**config.mk**
```make
export PLATFORM = asap7
export DESIGN_NAME = cbx_ccff_loader
export DESIGN_NICKNAME = d
export VERILOG_FILES = /design/src/rtl/cbx_ccff_loader.sv
export SDC_FILE = /design/constraint.sdc
export NUM_CORES = 1
export LEC_CHECK = 0
export ABC_AREA = 1
export BUFFER_PORTS_ARGS = -buffer_cell BUFx2_ASAP7_75t_R
export CAP_MARGIN = 0
export CELL_PAD_IN_SITES_DETAIL_PLACEMENT = 1
export CELL_PAD_IN_SITES_GLOBAL_PLACEMENT = 1
export CORE_ASPECT_RATIO = 0.6
export CORE_MARGIN = 1
export CORE_UTILIZATION = 40
export CORNER = WC
export DETAILED_ROUTE_END_ITERATION = 8
export PLACE_DENSITY = 0.83
export SLEW_MARGIN = 20
export SYNTH_ARGS = -nofsm -noshare
export SYNTH_HDL_FRONTEND = slang
export SYNTH_SLANG_ARGS = --single-unit
```
**constraint.sdc**
```tcl
# times in ps, capacitances in fF
create_clock -name prog_clk -period 456 [get_ports prog_clk]
set_clock_uncertainty 20 [all_clocks]
set_input_delay 91.2 -clock prog_clk [delete_from_list [all_inputs] [get_ports prog_clk]]
set_output_delay 91.2 -clock prog_clk [all_outputs]
set_load 1 [all_outputs]
```
**src/rtl/cbx_ccff_loader.sv**
```systemverilog
// cbx_ccff_loader: serializes bitstream words onto a tile configuration chain
module cbx_ccff_loader #(
   parameter int CHAIN_LEN = 11,
   parameter int WORD_W    = 8
) (
   input  logic              prog_clk,
   input  logic              pReset,
   input  logic              start,
   input  logic              abort,
   input  logic [WORD_W-1:0] bs_data,
   input  logic              bs_valid,
   output logic              bs_ready,
   output logic              ccff_head,
   output logic              ccff_shift_en,
   input  logic              ccff_tail,
   output logic              busy,
   output logic              done,
   output logic              err,
   output logic              tail_parity
);
   localparam int BW = $clog2(CHAIN_LEN + 1);
   localparam int WW = $clog2(WORD_W + 1);
   localparam logic [1:0] IDLE  = 2'd0;
   localparam logic [1:0] FETCH = 2'd1;
   localparam logic [1:0] SHIFT = 2'd2;
   localparam logic [1:0] DONE  = 2'd3;

   logic [1:0]        state;
   logic [BW-1:0]     bits_left;
   logic [WW-1:0]     word_left;
   logic [WORD_W-1:0] sreg;

   // abort suppresses the accept, the shift and the done pulse in its own cycle
   always_comb begin
      busy          = state != IDLE;
      bs_ready      = state == FETCH && !abort;
      ccff_shift_en = state == SHIFT && !abort;
      ccff_head     = ccff_shift_en & sreg[WORD_W-1];
      done          = state == DONE && !abort;
   end

   // load sequencing: fetch a word, shift it MSB first, refetch until the chain is full
   always_ff @(posedge prog_clk) begin
      if (pReset) begin
         state       <= IDLE;
         bits_left   <= '0;
         word_left   <= '0;
         sreg        <= '0;
         err         <= 1'b0;
         tail_parity <= 1'b0;
      end else if (state == IDLE) begin
         if (start) begin
            bits_left   <= BW'(CHAIN_LEN);
            tail_parity <= 1'b0;
            err         <= 1'b0;
            state       <= FETCH;
         end
      end else if (abort) begin
         state <= IDLE;
         err   <= 1'b1;
      end else begin
         case (state)
            FETCH: if (bs_valid) begin
               sreg      <= bs_data;
               word_left <= WW'(WORD_W);
               state     <= SHIFT;
            end
            SHIFT: begin
               sreg        <= sreg << 1;
               tail_parity <= tail_parity ^ ccff_tail;
               bits_left   <= bits_left - 1'b1;
               word_left   <= word_left - 1'b1;
               state       <= bits_left == BW'(1) ? DONE : word_left == WW'(1) ? FETCH : SHIFT;
            end
            default: state <= IDLE;
         endcase
      end
   end
endmodule

```
==> impl_metrics.toml, run 1 <==
[cts]
clock-sinks = 20
cts_made_buffers = 3
cts_max_path_buffers = 2
htree_levels = 1
path_clk_slew_ps = 61
cts_tree = "built"
hold_buffers = 0
root_buffer = "BUFx2"
clk_latency_ps = 72

[timing]
maxSlewHeadroom_pct = 49.7
finalCriticalPeriod_ps = 444
setup_viol = 0
period_share_pct = 97.3
hold_viol = 0
fmax_mhz = 2250
slew_viol_final = 0
worstMarginPinSlew_ps = 161
hold_slack_ps = 41.4

[power_and_ir_drop]
fin_total_pwr_mw = 0.0972
clkPwrFrac_pct = 20.6
seq_power_share_pct = 49.2
power_leakage_nw = 260
p_sw_mw = 0.0335
peakVddDrop_uv = 1340
p_int_mw = 0.0635
pwr-share-comb_pct = 30.2
p_per_area_nw_per_um2 = 4300
p_sw_share_pct = 34.4

[detailed_routing]
drt-total-wl_um = 365
via_per_inst = 6.08
dr.pass1.iters = 2
wl_per_cell_um = 1.59
ant_nets = 0
drc_errors = 0
num_vias = 1393
first_iter_violations = 27

[logic_synthesis]
synthCells = 163
ys_types = 25
syn_nets = 177
synth_seq_cells = 20
syn_area_per_cell_um2 = 0.120
yosysWarnings = 1
yosysSeqAreaShare_pct = 29.8
syn-cell-area_um2 = 19.6

[cells_and_area]
postLayoutCoreUtil_pct = 49.1
layout_common_cells = "BUFx2 (29), NAND2x1 (27), INVx1 (23), AOI21x1 (20), OAI21x1 (20)"
area_growth_pct = 15.5
stdcell_area_um2 = 22.6
seq_area_um2 = 5.86
multi_input_area_um2 = 11.8
drive_gt1_share_pct = 31.4
n_fill_cell = 332
fin_cells = 229
final_common_cell = "BUFx2"
antenna_cells = 0
fin_nets = 206

[floorplan]
io_pins = 21
die_w_um = 11.0
dieArea_um2 = 81.8
core_area_um2 = 46.0
rows = 19
initial_core_util_pct = 42.5
die_y_um = 7.42

[run_status]
status = "finished, final reports clean"

[setup_path]
path_class = "reg2out"
crit_path_max_fanout = 5
r2r_slack_ps = 54
worstPathArrival_ps = 332
crit_path_end_kind = "primary output"
required_ps = 345
worstSetupStartpointType = "flop"

[global_route]
grt_use_total_pct = 5.72
grt_pass1_vias = 1414
grt_pass1_wl_um = 613
gr-total-overflow = 0
grt_max_degree = 20

[place]
portBuffers = 20
dp_hpwl_um = 298
routabilityCongestion = 0.540
place_inst = 219
place_area_um2 = 21.7

[job]
drv_cap = 0

[min_path]
hold_path.class = "in2reg"
## cell families (layout without fill, tap and decap cells)
family / after synthesis / count (layout) / share of synthesized area (%)
buf+inv: 31 / 59 / 9.62
flops: 20 / 20 / 29.8
compound gates: 47 / 47 / 27.4
simple gates: 65 / 65 / 33.2
## cells in the mapped netlist
library cell	n	area share (%)
AND4x1	2	1.0
NAND2x2	1	0.75
OR3x1	1	0.45
INVx1	23	5.1
AND2x2	12	5.4
INVx4	1	0.45
NAND3x1	2	1.6
AND3x1	3	1.3
NOR3x1	1	0.82
INVx3	1	0.37
OA21x2	2	1.0
AO21x1	4	1.8
NOR2x2	5	3.7
NOR2x1	9	4.0
DFFHQNx1	20	30
OAI21x1	20	12
NAND2x1	27	12
BUFx3	1	0.45
BUFx6f	1	0.75
AOI21x1	20	12
AO22x1	1	0.67
OR2x2	1	0.45
BUFx2	3	1.1
NOR3x2	1	1.5
BUFx12f	1	1.3
## power groups by stage
| stage | combinational [mW] | clock [mW] | sequential [mW] |
|---|---|---|---|
| detailed placement | 0.0280 | 0 | 0.0499 |
| CTS | 0.0286 | 0.0204 | 0.0479 |
| floorplan | 0.0247 | 0 | 0.0489 |
| finish | 0.0294 | 0.0200 | 0.0478 |
| global route | 0.0310 | 0.0216 | 0.0481 |
| global placement | 0.0273 | 0 | 0.0498 |
## repair_timing
action                     in CTS  in global routing
gates resized for setup         2                  1
setup endpoints to repair       2                  1
setup buffers                   1                  5
pin swaps                       0                  1
## registers in the layout, summed over array words and instances (netlist names)
register     count
bits_left        4
err              1
sreg             8
state            2
tail_parity      1
word_left        4
## metrics by stage
step,setup slack [ps],TNS (ps)
final,12.3,0
after global routing,-1.21,-1.21
after CTS,1.01,0
after detailed placement,40.2,0
after global placement,49.5,0
after floorplan,59.1,0
## final cells by class
type                    count  area share (%)
multi-input cells         112            52.4
flip-flops and latches     20            26.0
repair buffers             30            10.2
inverters                  25            5.23
well taps                  38            4.91
clock buffers               3           0.968
clock inverters             1           0.323
## path summary, 6_finish.rpt
| path | startpoint | end | cells after the start |
|---|---|---|---|
| max | state[0]$_SDFFE_PP0P_ | ccff_head | 5 |
| min reg2reg | sreg[2]$_SDFFE_PP0P_ | sreg[3]$_SDFFE_PP0P_ | 3 |
| max reg2reg | state[1]$_SDFFE_PP0P_ | sreg[5]$_SDFFE_PP0P_ | 6 |
| min | pReset | bits_left[0]$_SDFFE_PP0P_ | 2 |
## worst max-delay path, cell delays in order (launching register included)
cell	delay (ps)
DFFHQNx2	113
INVx4	27
NOR2x1	29
NAND2x1	38
NOR2x1	21
BUFx2	32
## per-layer routing
metal  routed length [um]  global-route usage [%]  vias up
M3                    178                    11.4       56
M5                     13                    1.07        0
M2                    151                    13.2      746
M6                      0                       0        0
M7                      0                       0        -
M4                     22                    2.11       19
M1                      -                       -      572
(Power assumes the default switching activity.)
==> run 2, diff against run 1 <==
Settings changed: BUFFER_PORTS_ARGS -buffer_cell BUFx2_ASAP7_75t_R to not set, CAP_MARGIN 0 to not set, DONT_BUFFER_PORTS set to 1, PLACE_DENSITY 0.83 to 0.78.
==> run 2 against run 1 <==
Effect of this change:
- global-route usage up 0.059 points
- via count shrank 4.9%
- flip-flop and latch count unchanged
- non-clock buffer count down 22
- sequential power hardly changed
- sequential share of layout area grew 2.0 points
- clock power rose by 10%
- total power is 0.94% lower
- critical path depth is 2 lower
- clock-buffer cell count is 1 higher
- largest power group unchanged
==> impl_metrics.toml, run 2 (synthesized netlist as in run 1, its figures left out) <==
[floorplan]
rows = 19
die_y_um = 7.42
io_pins = 21
core_area_um2 = 46.0
die_w_um = 11.0
dieArea_um2 = 81.8
initial_core_util_pct = 42.5

[timing]
setup_viol = 0
slew_viol_final = 0
period_share_pct = 96.0
worstMarginPinSlew_ps = 157
fmax_mhz = 2290
maxSlewHeadroom_pct = 50.8
hold_viol = 0
rsz0062_at_grt = "false"
finalCriticalPeriod_ps = 438
hold_slack_ps = 9.58
fin_setup_tns_ps = 0
layout_setup_ws_ps = 18.5

[detailed_routing]
drc_errors = 0
num_vias = 1325
drt-total-wl_um = 367
route.m3.wl_um = 150
via_per_inst = 6.40
wl_m4_um = 33
wl_m2_um = 170
first_iter_violations = 30
ant_nets = 0
wl_per_cell_um = 1.77
dr.pass1.iters = 2

[setup_path]
reg2reg_from = "state[0]$_SDFFE_PP0P_"
worstPathArrival_ps = 326
path_class = "reg2out"
worstSetupStartpointType = "flop"
slowest_stage = "DFFHQNx2"
critPathMaxStageDelay_ps = 137
crit_path_max_fanout = 7
r2r_end = "sreg[7]$_SDFFE_PP0P_"
critPathMostFrequentCell = "BUFx2"
required_ps = 345
crit_path_end_kind = "primary output"
rr_worst_depth = 6
r2r_slack_ps = 55
crit_path_cell_trace = "BUFx2, NAND2x2, BUFx2"

[cells_and_area]
fin_cells = 207
drive_gt1_share_pct = 23.1
fin_nets = 184
layout_common_cells = "NAND2x1 (26), INVx1 (23), AOI21x1 (20), OAI21x1 (20), DFFHQNx1 (18)"
area_growth_pct = 7.31
stdcell_area_um2 = 21.0
final_common_cell = "NAND2x1"
multi_input_area_um2 = 11.9
largest_registers = "sreg x8, bits_left x4, word_left x4"
antenna_cells = 0
n_fill_cell = 315
regMostFlops = "sreg"
seq_area_um2 = 5.86
largest_register_ffs = 8

[cts]
cts_made_buffers = 3
cts_max_path_buffers = 2
clock-sinks = 20
htree_levels = 1
cts_tree = "built"
root_buffer = "BUFx2"
clk_latency_ps = 71
path_clk_slew_ps = 57

[min_path]
hold_path.class = "in2reg"
hp-start = "abort"
hold_depth = 2
whs_endpoint = "state[0]$_SDFFE_PP0P_"

[global_route]
grt_use_total_pct = 5.78
grt_max_degree = 20
grt_pass1_vias = 1314
gr-total-overflow = 0
grt_pass1_wl_um = 608

[job]
drv_cap = 0

[run_status]
status = "finished, final reports clean"

[place]
routabilityCongestion = 0.532
place_inst = 199
dp_hpwl_um = 286
portBuffers = 0
place_area_um2 = 20.3
preCtsSetupSlack_ps = 38.8

[power_and_ir_drop]
peakVddDrop_uv = 1650
p_per_area_nw_per_um2 = 4590
power_leakage_nw = 226
==> run 2: area by class of cell <==
class / instances / share of cell area (%)
flip-flops and latches: 20 / 27.9
clock buffers: 4 / 1.60
repair buffers: 8 / 2.92
well taps: 38 / 5.28
inverters: 25 / 5.56
multi-input cells: 112 / 56.7
==> run 2: worst max path at each step <==
stage / from / to / slack, ps / cells past startpoint
floorplan: state[0]$_SDFFE_PP0P_ / sreg[3]$_SDFFE_PP0P_ / 59 / 6
global placement: state[1]$_SDFFE_PP0P_ / tail_parity$_SDFFE_PP0P_ / 52 / 7
detailed placement: state[1]$_SDFFE_PP0P_ / bits_left[2]$_SDFFE_PP0P_ / 39 / 7
CTS: state[0]$_SDFFE_PP0P_ / ccff_head / 10 / 4
global route: state[1]$_SDFFE_PP0P_ / busy / 8 / 3
finish: state[1]$_SDFFE_PP0P_ / busy / 18 / 3
==> run 2: power breakdown <==
group          switching (mW)  internal [mW]  leakage [nW]  total [mW]
clock                  0.0135        0.00841          4.71      0.0220
combinational          0.0157         0.0106           167      0.0265
sequential            0.00282         0.0450          54.2      0.0479
==> run 2: per-stage QoR <==
stage	utilization (%)	total power, mW
final	45.6	0.0963
after global routing	45.6	0.0993
after CTS	45.2	0.0961
after detailed placement	44.1	0.0749
after global placement	44.1	0.0743
after floorplan	-	0.0736
==> run 2: timing repair <==
| action | CTS | global route |
|---|---|---|
| endpoints found under the setup margin | 1 | 1 |
| hold buffers | 1 | 2 |
| setup buffers | 1 | 0 |
| gates resized for setup | 2 | 1 |
| hold endpoints to repair | 9 | 2 |
==> run 2: metal layers <==
metal | global-route usage (%) | up-vias | part of all wire (%)
M1 | - | 528 | -
M2 | 14.6 | 727 | 46
M3 | 9.58 | 57 | 41
M4 | 2.75 | 13 | 9.0
M5 | 1.52 | 0 | 3.3
M6 | 0 | 0 | 0
M7 | 0 | - | 0
==> run 2: worst max-delay path: cells and delay by family (launching register included) <==
kind                   cells  cell delay, ps
AND/OR/NAND/NOR            1              18
flip-flops                 1             137
buffers and inverters      2              99
==> run 3, diff against run 2 <==
--- a/config.mk
+++ b/config.mk
@@ -13,4 +13,5 @@
 export CORE_UTILIZATION = 40
 export CORNER = WC
+export CTS_BUF_LIST = BUFx4_ASAP7_75t_R BUFx8_ASAP7_75t_R
 export DETAILED_ROUTE_END_ITERATION = 8
 export DONT_BUFFER_PORTS = 1
==> constraint.sdc (replaced) <==
# times in ps, capacitances in fF
create_clock -name prog_clk -period 456 [get_ports prog_clk]
set_clock_uncertainty 20 [all_clocks]
set_input_delay 68.4 -clock prog_clk [delete_from_list [all_inputs] [get_ports prog_clk]]
set_output_delay 68.4 -clock prog_clk [all_outputs]
set_load 1 [all_outputs]
==> run 3 against run 2 <==
Effect of this change:
- global-route usage rose by 0.11 points
- combinational power barely moved
- maximum frequency rose by 1.9%
- flip-flop and latch count did not move
- die area did not move
- hold slack got worse by 7.8 ps
- critical path type unchanged
- largest power group unchanged
- highest routed layer unchanged
==> impl_metrics.toml, run 3 (synthesized netlist as in run 1, its figures left out) <==
[run_status]
status = "finished, final reports clean"

[detailed_routing]
dr.pass1.iters = 2
ant_nets = 0
wl_per_cell_um = 1.71
drt-total-wl_um = 350
num_vias = 1294
first_iter_violations = 30
drc_errors = 0
via_per_inst = 6.31

[timing]
worstMarginPinSlew_ps = 156
fin_setup_tns_ps = 0
rsz0062_at_grt = "false"
hold_slack_ps = 1.80
slew_viol_final = 0
layout_setup_ws_ps = 26.7
hold_viol = 0
maxSlewHeadroom_pct = 51.1
finalCriticalPeriod_ps = 429
period_share_pct = 94.1
setup_viol = 0
fmax_mhz = 2330

[cells_and_area]
fin_nets = 182
regMostFlops = "sreg"
multi_input_area_um2 = 11.8
antenna_cells = 0
seq_area_um2 = 5.86
n_fill_cell = 312
drive_gt1_share_pct = 21.6
area_growth_pct = 7.01
final_common_cell = "NAND2x1"
largest_register_ffs = 8
layout_common_cells = "NAND2x1 (27), INVx1 (23), AOI21x1 (20), OAI21x1 (20), DFFHQNx1 (18)"
largest_registers = "sreg x8, bits_left x4, word_left x4"
fin_cells = 205

[setup_path]
crit_path_end_kind = "primary output"
worstPathArrival_ps = 341
critPathTopFamily = "simple AND/OR/NAND/NOR gates"
r2r_slack_ps = 68
crit_path_cell_trace = "NOR2x1, NAND2x1, NOR2x1"
critPathMostFrequentCell = "NOR2x1"
slowest_stage = "DFFHQNx2"
crit_path_max_fanout = 6
path_class = "reg2out"
critPathMaxStageDelay_ps = 127
worstSetupStartpointType = "flop"
reg2reg_from = "state[1]$_SDFFE_PP0P_"
rr_worst_depth = 6
r2r_end = "word_left[2]$_SDFFE_PP0P_"
required_ps = 368
cp_num_buf_inv = 0

[global_route]
gr-total-overflow = 0
grt_pass1_wl_um = 618
grt_pass1_vias = 1303
grt_max_degree = 20
grt_use_total_pct = 5.88

[place]
preCtsSetupSlack_ps = 45.2
place_inst = 198
routabilityCongestion = 0.550
portBuffers = 0
dp_hpwl_um = 283

[cts]
htree_levels = 1
clock-sinks = 20
clk_latency_ps = 76
cts_tree = "built"
root_buffer = "BUFx4"
cts_max_path_buffers = 2
cts_made_buffers = 3
path_clk_slew_ps = 36

[floorplan]
io_pins = 21
dieArea_um2 = 81.8
core_area_um2 = 46.0
initial_core_util_pct = 42.5
rows = 19
die_w_um = 11.0
die_y_um = 7.42

[job]
drv_cap = 0

[min_path]
hold_depth = 3
hold_path.class = "in2reg"
hp-start = "abort"
whs_endpoint = "state[0]$_SDFFE_PP0P_"

[power_and_ir_drop]
p_per_area_nw_per_um2 = 4900
fin_total_pwr_mw = 0.102
peakVddDrop_uv = 1260
power_leakage_nw = 227
[run 3: area by class of cell]
type | instances | area share, %
flip-flops and latches | 20 | 28.0
well taps | 38 | 5.30
inverters | 25 | 5.57
repair buffers | 6 | 2.23
clock buffers | 4 | 2.30
multi-input cells | 112 | 56.6
[run 3: how the worst max path moves through the flow]
stage,from,endpoint,slack (ps),depth (start not counted)
floorplan,state[0]$_SDFFE_PP0P_,sreg[3]$_SDFFE_PP0P_,59,6
global placement,state[1]$_SDFFE_PP0P_,sreg[3]$_SDFFE_PP0P_,52,6
detailed placement,state[1]$_SDFFE_PP0P_,sreg[6]$_SDFFE_PP0P_,45,5
CTS,state[1]$_SDFFE_PP0P_,ccff_head,23,3
global route,state[1]$_SDFFE_PP0P_,ccff_head,13,3
finish,state[1]$_SDFFE_PP0P_,ccff_head,27,3
[run 3: layer usage]
metal	up-vias	GRT usage, %	routed length (um)
M1	524	-	-
M2	702	14.4	156
M3	52	10.2	151
M4	16	2.75	30
M5	0	1.73	11
M6	0	0	0
M7	-	0	0
[run 3: what timing repair did]
action,4_1_cts,5_1_grt
hold buffers,2,0
setup buffers,1,0
setup endpoints to repair,1,0
resized for setup,2,0
endpoints found under the hold margin,13,0
[run 3: report_power, final]
| group | switching [mW] | total (mW) | internal, mW |
|---|---|---|---|
| logic | 0.0156 | 0.0262 | 0.0104 |
| registers | 0.00278 | 0.0480 | 0.0451 |
| clock network | 0.0132 | 0.0283 | 0.0151 |
| total | 0.0316 | 0.102 | 0.0706 |
[run 3: per-stage QoR]
step	utilization, %	cell area [um^2]
floorplan	-	19.6
global placement	43.9	20.2
detailed placement	43.9	20.2
CTS	45.5	20.9
global route	45.5	20.9
finish	45.5	20.9
[run 3: worst register-to-register path, stage by stage, from the launching register on]
cell and delay (ps):
DFFHQNx2 136, INVx4 31, NOR3x1 38, OAI21x1 24
BUFx3 64, NAND2x1 33, AOI21x1 19
